--- config.mk ---
export PLATFORM = ihp-sg13g2
export DESIGN_NAME = daq_stream_receiver
export DESIGN_NICKNAME = d
export VERILOG_FILES = /design/src/rtl/daq_stream_receiver.sv
export SDC_FILE = /design/constraint.sdc
export NUM_CORES = 1
export LEC_CHECK = 0
export BUFFER_PORTS_ARGS = -buffer_cell sg13g2_buf_2
export CELL_PAD_IN_SITES_DETAIL_PLACEMENT = 1
export CELL_PAD_IN_SITES_GLOBAL_PLACEMENT = 1
export CORE_AREA = 25 25 176 179
export DETAILED_ROUTE_END_ITERATION = 7
export DIE_AREA = 0 0 201 204
export PLACE_DENSITY_LB_ADDON = 0.1
export SETUP_SLACK_MARGIN = 0.3
export SYNTH_ARGS = -nofsm -noshare
export SYNTH_HDL_FRONTEND = slang
export SYNTH_SLANG_ARGS = --single-unit
--- constraint.sdc ---
create_clock -name Clk -period 1.3 [get_ports Clk]
set_input_delay 0.26 -clock Clk [delete_from_list [all_inputs] [get_ports Clk]]
set_output_delay 0.26 -clock Clk [all_outputs]
set_load 0.05 [all_outputs]
--- src/rtl/daq_stream_receiver.sv ---
// End-of-run consumer for the slave-DAQ stream: forwards words to the USB FIFO,
// recovers the trigger count from the FF45/CChh/llll/45FF tail and acknowledges AllDone.
//
// state  | meaning
// M_PAY  | payload, waiting for the tail head word
// M_HI   | head seen, expecting the tagged high-byte word
// M_LO   | high byte latched, next word is the low half
// M_END  | count complete, expecting the tail end word
// D_RUN  | run in progress, no AllDone pending
// D_WAIT | AllDone seen without a tail, timeout running
// D_ACK  | DataTransmitDone asserted until AllDone drops
module daq_stream_receiver #(
    parameter logic [15:0] DONE_TIMEOUT = 16'd1000,
    parameter logic [15:0] TAIL_HEAD    = 16'hFF45,
    parameter logic [15:0] TAIL_END     = 16'h45FF,
    parameter logic [7:0]  CNT_TAG      = 8'hCC
) (
    input  logic        Clk,
    input  logic        reset,
    input  logic [15:0] SlaveDaqData,
    input  logic        SlaveDaqData_en,
    input  logic        AllDone,
    output logic        DataTransmitDone,
    input  logic        ClearStatus,
    input  logic        UsbFifoFull,
    output logic [15:0] UsbData,
    output logic        UsbData_en,
    output logic [23:0] TrigCount,
    output logic        TrigCount_valid,
    output logic [15:0] WordCount,
    output logic        Overflow,
    output logic        TailMissing
);

    typedef enum logic [1:0] {M_PAY, M_HI, M_LO, M_END} match_t;
    typedef enum logic [1:0] {D_RUN, D_WAIT, D_ACK} hs_t;

    match_t      match_q, match_d;
    hs_t         hs_q, hs_d;
    logic [7:0]  hi_q, hi_d;
    logic [15:0] lo_q, lo_d;
    logic [15:0] timer_q, timer_d;
    logic        tail_seen_q, tail_seen_d;
    logic [15:0] usb_data_q, usb_data_d;
    logic        usb_en_q, usb_en_d;
    logic [23:0] trig_q, trig_d;
    logic        trig_valid_q, trig_valid_d;
    logic [15:0] word_cnt_q, word_cnt_d;
    logic        overflow_q, overflow_d;
    logic        tail_missing_q, tail_missing_d;
    logic        dtd_q, dtd_d;

    logic        tail_done;
    logic        timeout;
    logic        run_end;
    logic [15:0] word_base;

    always_comb begin
        match_d   = match_q;
        hi_d      = hi_q;
        lo_d      = lo_q;
        tail_done = 1'b0;
        if (SlaveDaqData_en) begin
            case (match_q)
                M_PAY: begin
                    if (SlaveDaqData == TAIL_HEAD) match_d = M_HI;
                end
                M_HI: begin
                    if (SlaveDaqData[15:8] == CNT_TAG) begin
                        hi_d    = SlaveDaqData[7:0];
                        match_d = M_LO;
                    end else if (SlaveDaqData != TAIL_HEAD) begin
                        match_d = M_PAY;
                    end
                end
                M_LO: begin
                    lo_d    = SlaveDaqData;
                    match_d = M_END;
                end
                M_END: begin
                    if (SlaveDaqData == TAIL_END) begin
                        tail_done = 1'b1;
                        match_d   = M_PAY;
                    end else if (SlaveDaqData == TAIL_HEAD) begin
                        match_d = M_HI;
                    end else begin
                        match_d = M_PAY;
                    end
                end
                default: match_d = M_PAY;
            endcase
        end
        trig_d       = tail_done ? {hi_q, lo_q} : trig_q;
        trig_valid_d = tail_done;
    end

    always_comb begin
        hs_d    = hs_q;
        timer_d = timer_q;
        dtd_d   = dtd_q;
        timeout = 1'b0;
        run_end = 1'b0;
        case (hs_q)
            D_RUN: begin
                if (AllDone) begin
                    if (tail_seen_q || tail_done) begin
                        hs_d  = D_ACK;
                        dtd_d = 1'b1;
                    end else begin
                        hs_d    = D_WAIT;
                        timer_d = DONE_TIMEOUT - 16'd1;
                    end
                end
            end
            D_WAIT: begin
                if (!AllDone) begin
                    hs_d = D_RUN;
                end else if (tail_done) begin
                    hs_d  = D_ACK;
                    dtd_d = 1'b1;
                end else if (timer_q == 16'd0) begin
                    timeout = 1'b1;
                    hs_d    = D_ACK;
                    dtd_d   = 1'b1;
                end else begin
                    timer_d = timer_q - 16'd1;
                end
            end
            D_ACK: begin
                if (!AllDone) begin
                    hs_d    = D_RUN;
                    dtd_d   = 1'b0;
                    run_end = 1'b1;
                end
            end
            default: hs_d = D_RUN;
        endcase
    end

    // A word or tail arriving in the closing cycle of the handshake belongs to the next run.
    always_comb begin
        usb_en_d       = SlaveDaqData_en && !UsbFifoFull;
        usb_data_d     = usb_en_d ? SlaveDaqData : usb_data_q;
        overflow_d     = (SlaveDaqData_en && UsbFifoFull) ? 1'b1 :
                         (ClearStatus ? 1'b0 : overflow_q);
        tail_missing_d = timeout ? 1'b1 : (ClearStatus ? 1'b0 : tail_missing_q);
        tail_seen_d    = tail_done ? 1'b1 : (run_end ? 1'b0 : tail_seen_q);
        word_base      = run_end ? 16'd0 : word_cnt_q;
        word_cnt_d     = word_base;
        if (SlaveDaqData_en && (word_base != 16'hFFFF)) word_cnt_d = word_base + 16'd1;
    end

    always_ff @(posedge Clk) begin
        if (reset) begin
            match_q        <= M_PAY;
            hs_q           <= D_RUN;
            hi_q           <= 8'd0;
            lo_q           <= 16'd0;
            timer_q        <= 16'd0;
            tail_seen_q    <= 1'b0;
            usb_data_q     <= 16'd0;
            usb_en_q       <= 1'b0;
            trig_q         <= 24'd0;
            trig_valid_q   <= 1'b0;
            word_cnt_q     <= 16'd0;
            overflow_q     <= 1'b0;
            tail_missing_q <= 1'b0;
            dtd_q          <= 1'b0;
        end else begin
            match_q        <= match_d;
            hs_q           <= hs_d;
            hi_q           <= hi_d;
            lo_q           <= lo_d;
            timer_q        <= timer_d;
            tail_seen_q    <= tail_seen_d;
            usb_data_q     <= usb_data_d;
            usb_en_q       <= usb_en_d;
            trig_q         <= trig_d;
            trig_valid_q   <= trig_valid_d;
            word_cnt_q     <= word_cnt_d;
            overflow_q     <= overflow_d;
            tail_missing_q <= tail_missing_d;
            dtd_q          <= dtd_d;
        end
    end

    assign UsbData          = usb_data_q;
    assign UsbData_en       = usb_en_q;
    assign TrigCount        = trig_q;
    assign TrigCount_valid  = trig_valid_q;
    assign WordCount        = word_cnt_q;
    assign Overflow         = overflow_q;
    assign TailMissing      = tail_missing_q;
    assign DataTransmitDone = dtd_q;

endmodule

* Yosys cells after proc, flatten, opt, wreduce, memory -nomap -nowiden
Index checks and enable logic that the tools add are counted.
Word-level totals: latch bits 0, output and inout bits 61, bits in read-only memories 0, memories 0, flip-flop bits (word level) 106, memory bits (writable) 0
Cells by class: $mul 0, divide/modulo/power cells 0, mux-type cells 42, magnitude comparators 0, shift operators 0, add/subtract/negate cells 2, equal/unequal tests 21, reductions and logical operators 19, bitwise operators 0
Operator list (number):
- two-way mux 16 bit | 7
- != test 16 bit (second input constant) | 2
- one-hot mux 16 bit (2 select lines) | 1
- two-way mux 1 bit | 22
- two-way mux 2 bit | 9
- adder 16 x 1 -> 16 bit (second input constant) | 1
- equality test 16 x 15 -> 1 bit (second input constant) | 1
- equality test 16 bit (second input constant) | 1
- zero test 16 bit | 1
- != test 2 bit (second input constant) | 8
- subtractor 16 x 1 -> 16 bit (second input constant) | 1
- AND reduction 6 bit | 2
- AND reduction 3 bit | 3
- equality test 8 bit (second input constant) | 1
- one-hot mux 2 bit (4 select lines) | 1
- nonzero test 2 bit | 4
- equality test 2 bit (second input constant) | 3
- != test 3 bit (second input constant) | 2
- one-hot mux 2 bit (3 select lines) | 1
- equality test 2 x 1 -> 1 bit (second input constant) | 2
- zero test 2 bit | 2
- != test 4 bit (second input constant) | 1
- logical AND 1 bit | 3
- one-hot mux 1 bit (3 select lines) | 1
- other kinds (4) | 4

* Logic depth before layout (Yosys ltp)
Gate-level depths: netlist of the first run.
depth after elaboration 8, gate-level depth with buffers 9, depth with buffers taken out 6

* Worst setup path before layout of the first run
No wires, ideal clock.
path kind register to register, start point register timer_q[0], end point register timer_q[8], period minus slack after synthesis 1445 ps, cell stages (with the launch flop) 9, slack -145 ps, library setup time 133 ps, data required time 1167 ps, data arrival time 1312 ps, path through dfrbpq_1 > nor4_2 > nand4_1 > or4_1 > buf_4 > and4_1 > buf_4 > o21ai_1 > a221oi_1
On the way: word-level cells in the longest chain between the ends 5
RTL lines:
- from (decl) | line 42 | logic [15:0] timer_q, timer_d;
- from (signal assigned) | line 174 | timer_q <= timer_d;
- subtractor 16 x 1 -> 16 bit | line 126 | timer_d = timer_q - 16'd1;
- two-way mux 16 bit | line 121 | end else if (timer_q == 16'd0) begin
- two-way mux 16 bit | line 118 | end else if (tail_done) begin
- two-way mux 16 bit | line 116 | if (!AllDone) begin
- one-hot mux 16 bit (2 select lines) | line 103 | case (hs_q)
Several ways; a longest one is shown, not always the timed one. The select of a mux whose other input is x is not followed. A chain may end at the register's enable or synchronous reset.

* Final worst setup path of the first run
start point register timer_q[3], end point register timer_q[7]
The elaborated chain is that of the path after synthesis.

==> results of run 1 <==
[registers in the layout, summed over array words and instances, names as in the netlist, 2 cells and up]
| name | flops |
|---|---|
| hi_q | 8 |
| hs_q | 2 |
| match_q | 2 |
| TrigCount | 24 |
| lo_q | 16 |
| WordCount | 16 |
| UsbData | 16 |
| timer_q | 16 |
[how the worst max path moves through the flow]
| stage | start | endpoint | slack [ns] | depth (start not counted) |
|---|---|---|---|---|
| 6_report | timer_q[3] | timer_q[7] | -0.04 | 9 |
| 5_1_grt | timer_q[3] | hs_q[1] | -0.17 | 9 |
| 4_1_cts | timer_q[3] | timer_q[4] | -0.04 | 9 |
| 3_5_place_dp | SlaveDaqData_en | timer_q[10] | -0.16 | 8 |
| 3_3_place_gp | SlaveDaqData_en | timer_q[11] | -0.13 | 8 |
| 2_1_floorplan | timer_q[1] | timer_q[8] | -0.08 | 8 |
[where the power goes]
| group | internal [µW] | switching (µW) |
|---|---|---|
| registers | 4490 | 22.7 |
| clock network | 1940 | 991 |
| logic | 167 | 304 |
| total | 6590 | 1320 |
[layout make-up]
cell class / instances / area (µm²) / share of cell area (%)
Clock inverter: 6 / 32.7 / 0.244
Tie cell: 106 / 769 / 5.74
Sequential cell: 106 / 5230 / 39.0
Clock buffer: 26 / 815 / 6.08
Multi-Input combinational cell: 392 / 4040 / 30.1
Inverter: 14 / 76.2 / 0.569
Timing Repair Buffer: 235 / 2440 / 18.2
[metrics by stage]
stage,total power [µW],worst slack [ns],instances
2_1_floorplan,4800,-0.0782,653
3_3_place_gp,4960,-0.133,825
3_5_place_dp,4970,-0.161,825
4_1_cts,7950,-0.0408,871
5_1_grt,8150,-0.166,885
6_report,7910,-0.0436,885
[worst max-delay path: cells and delay by family, from the launching register on]
kind / cells / cell delay (ns)
compound gates: 1 / 0.13
simple gates: 4 / 0.52
buf+inv: 4 / 0.36
flops: 1 / 0.19
[placed cells by master, fill, tap and decap left out, drive strengths merged, types with 4 or more instances in the layout]
cell type  netlist  layout
nor4             8       8
mux2            10      10
or2              4       4
or4              4       4
xnor2            5       5
or3              5       5
inv             14      20
a21oi           86      86
nor2            30      30
nand2b           8       8
and4             5       5
nand3           11      11
nor3            16      16
a221oi           4       4
nand4           13      13
dfrbpq         106     106
nand2          134     134
a22oi            5       5
o21ai           15      15
tiehi            1     106
and3             5       5
buf             35     261
and2             5       5
nor2b           14      14
[synth_stat cells, types with 5 or more instances]
master / n / share of area [%]
sg13g2_a21oi_1: 86 / 8.5
sg13g2_a22oi_1: 5 / 0.59
sg13g2_and2_1: 5 / 0.49
sg13g2_and3_1: 5 / 0.69
sg13g2_buf_1: 31 / 2.4
sg13g2_dfrbpq_1: 106 / 57
sg13g2_inv_1: 14 / 0.83
sg13g2_mux2_1: 9 / 1.8
sg13g2_nand2_1: 133 / 11
sg13g2_nand2b_1: 7 / 0.69
sg13g2_nand3_1: 11 / 1.1
sg13g2_nand4_1: 13 / 1.5
sg13g2_nor2_1: 28 / 2.2
sg13g2_nor2b_1: 14 / 1.4
sg13g2_nor3_1: 14 / 1.4
sg13g2_nor4_1: 6 / 0.71
sg13g2_o21ai_1: 15 / 1.5
sg13g2_or3_1: 5 / 0.69
sg13g2_xnor2_1: 5 / 0.79
[cell families after synthesis]
logic type      count (synthesis)
compound gates                112
flops                         106
other cells                     1
simple gates                  264
xor+xnor                        6
mux                            10
buf+inv                        49
[what timing repair did]
item,4_1_cts,5_1_grt
setup buffers,14,14
endpoints found under the setup margin,82,98
gates resized for setup,79,36
pin swaps,37,26
gates cloned,0,0
[per-layer routing]
| metal | vias to the layer above | global-route usage, % | wire [µm] |
|---|---|---|---|
| Metal1 | 2521 | - | - |
| Metal2 | 2138 | 19.5 | 13000 |
| Metal3 | 58 | 10.7 | 9010 |
| Metal4 | 0 | 0.0213 | 326 |
| Metal5 | - | 0 | 0 |
==> metrics.md, run 1 <==
| Metric | Value |
|---|---|
| Synth unique cells | 36 |
| Max FO, Critical Path | 8 |
| Overall Global Routing Usage | 7.34% |
| Clock tree skew after final layout | 0.00291 ns |
| Hold endpoint | TailMissing |
| Standby leakage power | 0.582 µW |
| Sequential area share after synthesis | 56.5% |
| Fraction of the core area covered by cells at the end of the flow | 59.0% |
| Number of antenna violations at the first check in global routing | 0 |
| Multiplexer share of the synthesized area | 1.99% |
| Flip-flop cell with the highest count after synthesis | sg13g2_dfrbpq_1 |
| Cell chosen for the clock root | sg13g2_buf_8 |
| Die span in x | 201 µm |
| Beginning of the worst hold path | reset |
| Worst setup path category | reg -> reg |
| Number of levels the H-tree was split into | 4 |
| Net count of the finished layout | 894 |
| Reported max-cap violation count | 0 |
| Vertical extent of the die | 204 µm |
| Core region area | 22,700 µm² |
| Post-synthesis share of cell area spent on and, or, nand and nor gates | 24.9% |
| Tightest Pin Transition | 0.402 ns |
| Max clock buf depth | 2 |
| Average wire length per cell after detail routing | 25.2 µm |
| Setup-violating endpoint count in the final report | 13 |
| Wire length of the first global-routing pass | 34,100 µm |
| Diode insertion count for antenna repair | 0 |
| Vias/cell | 5.33 |
| TritonCTS clock tree | done |
| Starting density of the core | 40.4% |
| Worst Slack Setup Final | -0.0436 ns |
| Clock edge transition at the registers on the reported setup and hold paths | 0.03 ns |
| Accumulated negative setup slack | -0.223 ns |
| Insertion delay to the later sink of the worst-skew pair | 0.31 ns |
| Number of cells traversed by the worst hold path | 2 |
| DRC Markers | 0 |
| Via count of the first global-routing pass | 4,969 |
| Worst Setup Start Kind | flip-flop |
| Req. time, crit path | 1.47 ns |
| Unrepaired setup endpoints after global routing | true |
| R2R Path End | timer_q[7] |
| Kind of path behind the tightest hold check | in -> reg |
| Port bufs | 82 |
| Number of cells on the worst reg-to-reg path | 9 |
| Count of yosys warnings during synthesis | 1 |
| Clock period minus worst slack | 1.34 ns |
| RePlAce Congestion | 0.533 |
| Cells after synthesis | 548 |
| Total via count after detailed routing | 4,717 |
| Max-slew headroom | 84.0% |
| Cells along the critical path | nor4_2 > nand4_1 > buf_2 > buf_2 > nor3_2 > nor4_2 > buf_1 > buf_1 > a221oi_1 |
| Combined area of all synthesized cells | 9190 µm² |
| Crit path max-delay cell type | sg13g2_dfrbpq_2 |
| Wire length reported by the detailed router | 22,300 µm |
| Post-DP HPWL | 17,300 µm |
| Post-synthesis xor/xnor area fraction | 0.948% |
| Slew Viols, Final | 0 |
| Cts-stage hold buffer count | 0 |
| Worst setup slack for register-to-register paths | -0.04 ns |
| Share of cells above drive strength 1 | 29.6% |
| Avg Cell Area, Syn | 16.8 µm² |
| Maximum number of pins on one net before global-route repair | 17 |
| Maximum cell stage delay along the critical path | 0.19 ns |
| Violations in the final reports | max-fanout violations, negative setup slack |
| GR Overflow Total | 0 |
| Data arrival at the endpoint of the critical path | 1.51 ns |
| Design area | 13,400 µm² |
| Hold violation total from the final report | 0 |
| DR pass1 iterations | 4 |
| Complex-gate fraction of the synthesized area | 11.5% |
| Final Hold Slack | 0.167 ns |
| Placed Area | 11,600 µm² |
| P per Cell Area | 591 nW/µm² |
| Site Rows | 40 |
| Fmax achieved | 0.744 GHz |
| #FFs+latches synth | 106 |
| Status | finished, violations left |
| Combinational family with the most area after synthesis | simple AND/OR/NAND/NOR gates |
| Max-fanout violation count | 1 |
| Portion of the clock cycle consumed by the worst path in the final layout | 103% |
| Number of tap cells added at floorplan | 0 |
| Reg-to-Reg Start | timer_q[3] |
| Antenna Nets Post-Route | 0 |
| Number of clock sinks seen by CTS | 106 |
| Number of top-level pins | 83 |
| Area delta synth->final | 45.8% |
| Maximum ir drop on the vdd rail | 9.70 mV |
| Number of DRC markers after the initial detailed-route iteration | 214 |
| Number of CTS-inserted buffers | 17 |
| Number of filler instances in the final layout | 1,515 |
| Die Area | 41,000 µm² |
| Sort of element at the end of the critical path | flip-flop |
No activity file was read; power rests on OpenSTA's default activity.
==> run 2: changes to the inputs <==
--- a/config.mk
+++ b/config.mk
@@ -5,6 +5,7 @@
 export SDC_FILE = /design/constraint.sdc
 export NUM_CORES = 1
 export LEC_CHECK = 0
+export ABC_AREA = 1
 export BUFFER_PORTS_ARGS = -buffer_cell sg13g2_buf_2
 export CELL_PAD_IN_SITES_DETAIL_PLACEMENT = 1
 export CELL_PAD_IN_SITES_GLOBAL_PLACEMENT = 1
@@ -12,7 +13,7 @@
 export DETAILED_ROUTE_END_ITERATION = 7
 export DIE_AREA = 0 0 201 204
 export PLACE_DENSITY_LB_ADDON = 0.1
-export SETUP_SLACK_MARGIN = 0.3
+export SETUP_SLACK_MARGIN = 0.02
 export SYNTH_ARGS = -nofsm -noshare
 export SYNTH_HDL_FRONTEND = slang
 export SYNTH_SLANG_ARGS = --single-unit
==> metrics.md, run 2 <==
| Metric | Value |
|---|---|
| Tightest Pin Transition | 0.264 ns |
| Sort of element at the end of the critical path | flip-flop |
| Cells after synthesis | 577 |
| Net count of the finished layout | 968 |
| Filler-free cell count of the finished design | 959 |
| Post-synth top cells | sg13g2_dfrbpq_1, sg13g2_a21oi_1, sg13g2_inv_1 |
| DR pass1 iterations | 4 |
| Number of filler instances in the final layout | 1,586 |
| #FFs+latches synth | 106 |
| Synth unique cells | 26 |
| Area delta synth->final | 46.1% |
| Max FO, Critical Path | 4 |
| Fraction of synthesized cell area taken by the top area cell type | 56.8% |
| Max clock buf depth | 2 |
| Number of clock sinks seen by CTS | 106 |
| Post-DP HPWL | 17,800 µm |
| Wire length of the first global-routing pass | 36,600 µm |
| Maximum number of pins on one net before global-route repair | 17 |
| P per Cell Area | 623 nW/µm² |
| Core region area | 22,700 µm² |
| Metal4 wire length | 767 µm |
| DRC Markers | 0 |
| Cts-stage hold buffer count | 0 |
| Wire length reported by the detailed router | 24,300 µm |
| Metal3 wire len | 10,100 µm |
| Sequential cell area | 5200 µm² |
| Diode insertion count for antenna repair | 0 |
| Avg Cell Area, Syn | 15.8 µm² |
| Number of tap cells added at floorplan | 0 |
| Combined area of all synthesized cells | 9140 µm² |
| Area of combinational cells with multiple inputs | 3500 µm² |
| Max-fanout violation count | 1 |
| Fmax achieved | 0.543 GHz |
| Number of flip-flops in the largest register | 24 |
| Number of antenna violations at the first check in global routing | 0 |
| Maximum ir drop on the vdd rail | 20.4 mV |
| Number of CTS-inserted buffers | 17 |
| Sequential area share after synthesis | 56.8% |
| Site Rows | 40 |
| Port bufs | 82 |
| Total via count after detailed routing | 5,078 |
| Die Area | 41,000 µm² |
| RePlAce Congestion | 0.525 |
| Hold violation total from the final report | 0 |
| Number of levels the H-tree was split into | 4 |
| Clock edge transition at the registers on the reported setup and hold paths | 0.03 ns |
| Placed Area | 11,800 µm² |
| Setup-violating endpoint count in the final report | 34 |
| Req. time, crit path | 1.48 ns |
| Cell chosen for the clock root | sg13g2_buf_8 |
| Clock tree skew after final layout | 0.00707 ns |
| Clock period minus worst slack | 1.84 ns |
| Number of top-level pins | 83 |
| Status | finished, violations left |
| Vias/cell | 5.30 |
| Portion of the clock cycle consumed by the worst path in the final layout | 142% |
| Max-slew headroom | 89.5% |
| Die span in x | 201 µm |
| Via count of the first global-routing pass | 5,337 |
| Flip-flop cell with the highest count after synthesis | sg13g2_dfrbpq_1 |
| Overall Global Routing Usage | 7.87% |
| Unrepaired setup endpoints after global routing | true |
| Data arrival at the endpoint of the critical path | 2.02 ns |
| Share of cells above drive strength 1 | 25.0% |
| Antenna Nets Post-Route | 0 |
| Largest cells by area after synthesis | sg13g2_dfrbpq_1, sg13g2_a21oi_1, sg13g2_o21ai_1 |
| GR Overflow Total | 0 |
| Most frequently used cell type in the post-synthesis netlist | sg13g2_dfrbpq_1 |
| Standby leakage power | 0.564 µW |
| Worst setup path category | reg -> reg |
| Reported max-cap violation count | 0 |
| Cell accounting for the most synthesized area | sg13g2_dfrbpq_1 |
| TritonCTS clock tree | done |
| Design area | 13,400 µm² |
| Vertical extent of the die | 204 µm |
| Number of placed cells counting well taps | 886 |
| Slew Viols, Final | 0 |
| Most common library cell in the layout ignoring fill and taps | sg13g2_buf_1 |
| Average wire length per cell after detail routing | 25.3 µm |
| Violations in the final reports | max-fanout violations, negative setup slack |
| Kind of path behind the tightest hold check | in -> reg |
| Worst Setup Start Kind | flip-flop |
| Routed Metal2 length | 13,400 µm |
| Number of DRC markers after the initial detailed-route iteration | 231 |
| Worst Slack Setup Final | -0.541 ns |
| Count of yosys warnings during synthesis | 1 |
| Commonest cells after routing, fill and taps aside | sg13g2_buf_1, sg13g2_tiehi, sg13g2_buf_2 |
| Insertion delay to the later sink of the worst-skew pair | 0.31 ns |
| Starting density of the core | 40.3% |
run 2: cell count changes after synthesis, moves of 11 or more:
cell	before	now
sg13g2_o21ai_1	15	69
sg13g2_nand2_2	1	12
sg13g2_nand2_1	133	60
sg13g2_nand3_1	11	32
sg13g2_inv_1	14	79
run 2: cells by family after synthesis:
family	Yosys count	synth area share, %
compound gates	176	18.2
other cells	1	0.0794
simple gates	182	17.2
xor+xnor	2	0.317
flops	106	56.8
buf+inv	110	7.46
run 2: final cells by class:
type	instances	area share (%)
Clock inverter	6	0.244
Sequential cell	106	38.9
Tie cell	106	5.76
Multi-Input combinational cell	360	26.2
Timing Repair Buffer	276	19.3
Inverter	79	3.45
Clock buffer	26	6.10
run 2: per-layer routing:
layer | track usage (%) | share of wire, % | vias up
Metal5 | 0 | 0.021 | -
Metal4 | 0.0533 | 3.2 | 2
Metal3 | 12.1 | 42 | 96
Metal2 | 20.1 | 55 | 2319
Metal1 | - | - | 2661
run 2: final timing paths:
kind                                      end   startpoint  slack (ns)  depth (start not counted)
worst min register to register    timer_q[15]  timer_q[15]        0.28                          2
worst max-delay path            WordCount[11]      hs_q[0]       -0.54                         15
worst min-delay path              TailMissing        reset        0.12                          2
worst max register to register  WordCount[11]      hs_q[0]       -0.54                         15
run 2: critical path, cell delays in order, from the launching register on:
cell and delay [ns]:
sg13g2_dfrbpq_2 0.18, sg13g2_buf_1 0.10, sg13g2_nor3_1 0.21, sg13g2_nor3_2 0.08, sg13g2_nand2_2 0.05, sg13g2_nor2_2 0.04
sg13g2_nand3_1 0.06, sg13g2_nand2_2 0.08, sg13g2_nor2_2 0.09, sg13g2_nand2_2 0.08, sg13g2_nor2_2 0.10, sg13g2_nand3_1 0.18
sg13g2_nor3_2 0.14, sg13g2_buf_2 0.13, sg13g2_nand3_1 0.12, sg13g2_a21oi_1 0.09
run 2: where the power goes:
part           switching (µW)  total [µW]  internal (µW)
clock network            1010        2940           1940
registers                34.7        4560           4530
logic                     504         815            311
run 2: stage by stage:
stage	total power (µW)	setup slack [ns]	TNS (ns)	utilization (%)	hold WS, ns
finish	8320	-0.541	-13.04	58.8	0.121
global route	8600	-0.674	-18.46	58.8	0.0763
CTS	8330	-0.439	-11.20	57.2	0.0964
detailed placement	5300	-0.514	-22.75	51.9	0.277
global placement	5270	-0.432	-18.55	51.9	0.276
floorplan	4990	-0.397	-8.57	-	0.258
run 2: what timing repair did:
item,4_1_cts,5_1_grt
setup endpoints to repair,55,70
resized for setup,23,66
pin swaps,11,26
setup buffers,44,14
==> run 3: changes to the inputs <==
--- a/config.mk
+++ b/config.mk
@@ -7,12 +7,10 @@
 export LEC_CHECK = 0
 export ABC_AREA = 1
 export BUFFER_PORTS_ARGS = -buffer_cell sg13g2_buf_2
-export CELL_PAD_IN_SITES_DETAIL_PLACEMENT = 1
-export CELL_PAD_IN_SITES_GLOBAL_PLACEMENT = 1
-export CORE_AREA = 25 25 176 179
+export CORE_AREA = 25 25 160 163
 export DETAILED_ROUTE_END_ITERATION = 7
-export DIE_AREA = 0 0 201 204
-export PLACE_DENSITY_LB_ADDON = 0.1
+export DIE_AREA = 0 0 185 188
+export PLACE_DENSITY = 0.77
 export SETUP_SLACK_MARGIN = 0.02
 export SYNTH_ARGS = -nofsm -noshare
 export SYNTH_HDL_FRONTEND = slang
==> constraint.sdc (replaced) <==
create_clock -name Clk -period 1.3 [get_ports Clk]
set_input_delay 0.065 -clock Clk [delete_from_list [all_inputs] [get_ports Clk]]
set_output_delay 0.065 -clock Clk [all_outputs]
set_load 0.05 [all_outputs]
==> metrics.md, run 3 (synthesis gave the netlist of run 2 again) <==
| Metric | Value |
|---|---|
| Status | finished, violations left |
| Violations in the final reports | max-fanout violations, negative setup slack |
| Wire length of the first global-routing pass | 31,900 µm |
| R2R Path End | WordCount[10] |
| Accumulated negative setup slack | -9.24 ns |
| Most common library cell in the layout ignoring fill and taps | sg13g2_buf_1 |
| Internal power | 5820 µW |
| Part of the power in registers | 63.9% |
| Max clock buf depth | 2 |
| Number of clock sinks seen by CTS | 106 |
| Data arrival at the endpoint of the critical path | 1.90 ns |
| Clock period minus worst slack | 1.68 ns |
| Number of top-level pins | 83 |
| Share of cells above drive strength 1 | 22.5% |
| Area of combinational cells with multiple inputs | 3480 µm² |
| Number of flip-flops in the largest register | 24 |
| Reg-to-Reg Start | hs_q[0] |
| RePlAce Congestion | 0.516 |
| Worst-case setup slack after placement | -0.381 ns |
| Via count of the first global-routing pass | 4,971 |
| Commonest cells after routing, fill and taps aside | sg13g2_buf_1, sg13g2_tiehi, sg13g2_dfrbpq_1 |
| Port bufs | 82 |
| Share of power burned in the clock network | 25.7% |
| Number of filler instances in the final layout | 877 |
| Reported max-cap violation count | 0 |
| Total power | 7130 µW |
| Worst Slack Setup Final | -0.378 ns |
| Clock edge transition at the registers on the reported setup and hold paths | 0.04 ns |
| Worst setup slack for register-to-register paths | -0.38 ns |
| Number of tap cells added at floorplan | 0 |
| Total via count after detailed routing | 5,104 |
| Fmax achieved | 0.596 GHz |
| Diode insertion count for antenna repair | 0 |
| Worst Setup Start Kind | flip-flop |
| Part of the total power dissipated in combinational logic | 10.5% |
| Unrepaired setup endpoints after global routing | true |
| Design area | 12,800 µm² |
| Number of cells on the worst reg-to-reg path | 19 |
| Vertical extent of the die | 188 µm |
| Site Rows | 36 |
| Req. time, crit path | 1.52 ns |
| Die span in x | 185 µm |
| Setup-violating endpoint count in the final report | 34 |
| GR Overflow Total | 0 |
| Starting density of the core | 50.0% |
| DR pass1 iterations | 5 |
| Wire length reported by the detailed router | 20,900 µm |
| CP Launch Point | hs_q[0] |
| Fraction of power spent switching nets | 18.4% |
| Max-fanout violation count | 1 |
| Slew Viols, Final | 0 |
| Hold violation total from the final report | 0 |
| Last element of the critical path | WordCount[10] |
| Number of antenna violations at the first check in global routing | 0 |
| Sort of element at the end of the critical path | flip-flop |
| Net count of the finished layout | 952 |
| Final Hold Slack | 0.0154 ns |
| Placed Area | 11,600 µm² |
| Core region area | 18,300 µm² |
| Maximum number of pins on one net before global-route repair | 17 |
| Number of CTS-inserted buffers | 17 |
| DRC Markers | 0 |
| P per Cell Area | 558 nW/µm² |
| Standby leakage power | 0.420 µW |
| Max-slew headroom | 84.3% |
| Kind of path behind the tightest hold check | in -> reg |
| Post-DP HPWL | 15,800 µm |
| Sequential cell area | 5200 µm² |
| Cell chosen for the clock root | sg13g2_buf_4 |
| Number of levels the H-tree was split into | 4 |
| Max FO, Critical Path | 6 |
| Average wire length per cell after detail routing | 22.2 µm |
| Clock tree skew after final layout | 0.00579 ns |
| Overall Global Routing Usage | 7.94% |
| Net load switching power | 1310 µW |
| Worst setup path category | reg -> reg |
| Vias/cell | 5.41 |
| TritonCTS clock tree | done |
| Area delta synth->final | 39.6% |
| Number of DRC markers after the initial detailed-route iteration | 339 |
| Die Area | 34,800 µm² |
| Antenna Nets Post-Route | 0 |
| Maximum ir drop on the vdd rail | 11.9 mV |
| Tightest Pin Transition | 0.395 ns |
| Insertion delay to the later sink of the worst-skew pair | 0.34 ns |
| Portion of the clock cycle consumed by the worst path in the final layout | 129% |
## run 3: changes by cell type in the layout (fill, tap and decap cells not counted), sizes merged
cell	delta
buf	-31
dlygate4sd3	+15
## run 3: routing by layer
metal	wire (µm)	share of wire (%)	vias up	global-route usage [%]
Metal1	-	-	2623	-
Metal2	11500	55	2287	21.1
Metal3	8050	38	194	11.1
Metal4	1370	6.5	0	0.582
Metal5	0	0	-	0
## run 3: worst min-delay path by stage
stage / startpoint / end / slack [ns] / cells after the start
floorplan: UsbFifoFull / UsbData_en / 0.12 / 1
global placement: UsbFifoFull / UsbData_en / 0.25 / 2
detailed placement: UsbFifoFull / UsbData_en / 0.25 / 2
CTS: SlaveDaqData[4] / lo_q[4] / 0.001 / 3
global route: SlaveDaqData[4] / lo_q[4] / 0.004 / 3
finish: SlaveDaqData[4] / lo_q[4] / 0.02 / 3
## run 3: layout make-up
class | instances | area share (%)
timing repair buffer | 260 | 18.7
inverter | 79 | 3.47
multi-input combinational | 360 | 27.3
sequential | 106 | 40.7
clock inverter | 6 | 0.256
tie | 106 | 6.03
clock buffer | 26 | 3.58
## run 3: through the flow
stage               util (%)  std cells
floorplan                  -        682
global placement        63.2        870
detailed placement      63.2        870
CTS                     69.0        938
global route            69.8        943
finish                  69.8        943
## run 3: what timing repair did
item                                    CTS  global route
pin swaps                                10             8
gates resized for setup                  35            25
cloned                                    0             0
endpoints found under the setup margin   37            59
endpoints found under the hold margin    24             0
setup buffers                            22            13
hold buffers                             15             0
## run 3: worst max-delay path, cell delays in order, from the launching register on
cell and delay [ns]:
sg13g2_dfrbpq_2 0.19, sg13g2_inv_2 0.03, sg13g2_nand3_1 0.13, sg13g2_buf_4 0.13, sg13g2_nand2_2 0.04, sg13g2_nor2b_2 0.04
sg13g2_nand2_2 0.04, sg13g2_nor2_2 0.04, sg13g2_nand3_1 0.05, sg13g2_nand2_2 0.08, sg13g2_nor2_2 0.08, sg13g2_nand2_2 0.06
sg13g2_nor2_2 0.07, sg13g2_nand3_1 0.08, sg13g2_buf_4 0.10, sg13g2_nor3_2 0.12, sg13g2_buf_1 0.12, sg13g2_nand2_2 0.05
sg13g2_nand2_2 0.03, sg13g2_nor2b_1 0.09
## run 3: power by group through the flow
stage               sequential, µW  clock [µW]  combinational (µW)
finish                        4550        1830                 745
global route                  4550        1980                 814
CTS                           4550        1860                 708
detailed placement            4600           0                 643
global placement              4600           0                 626
floorplan                     4670           0                 322
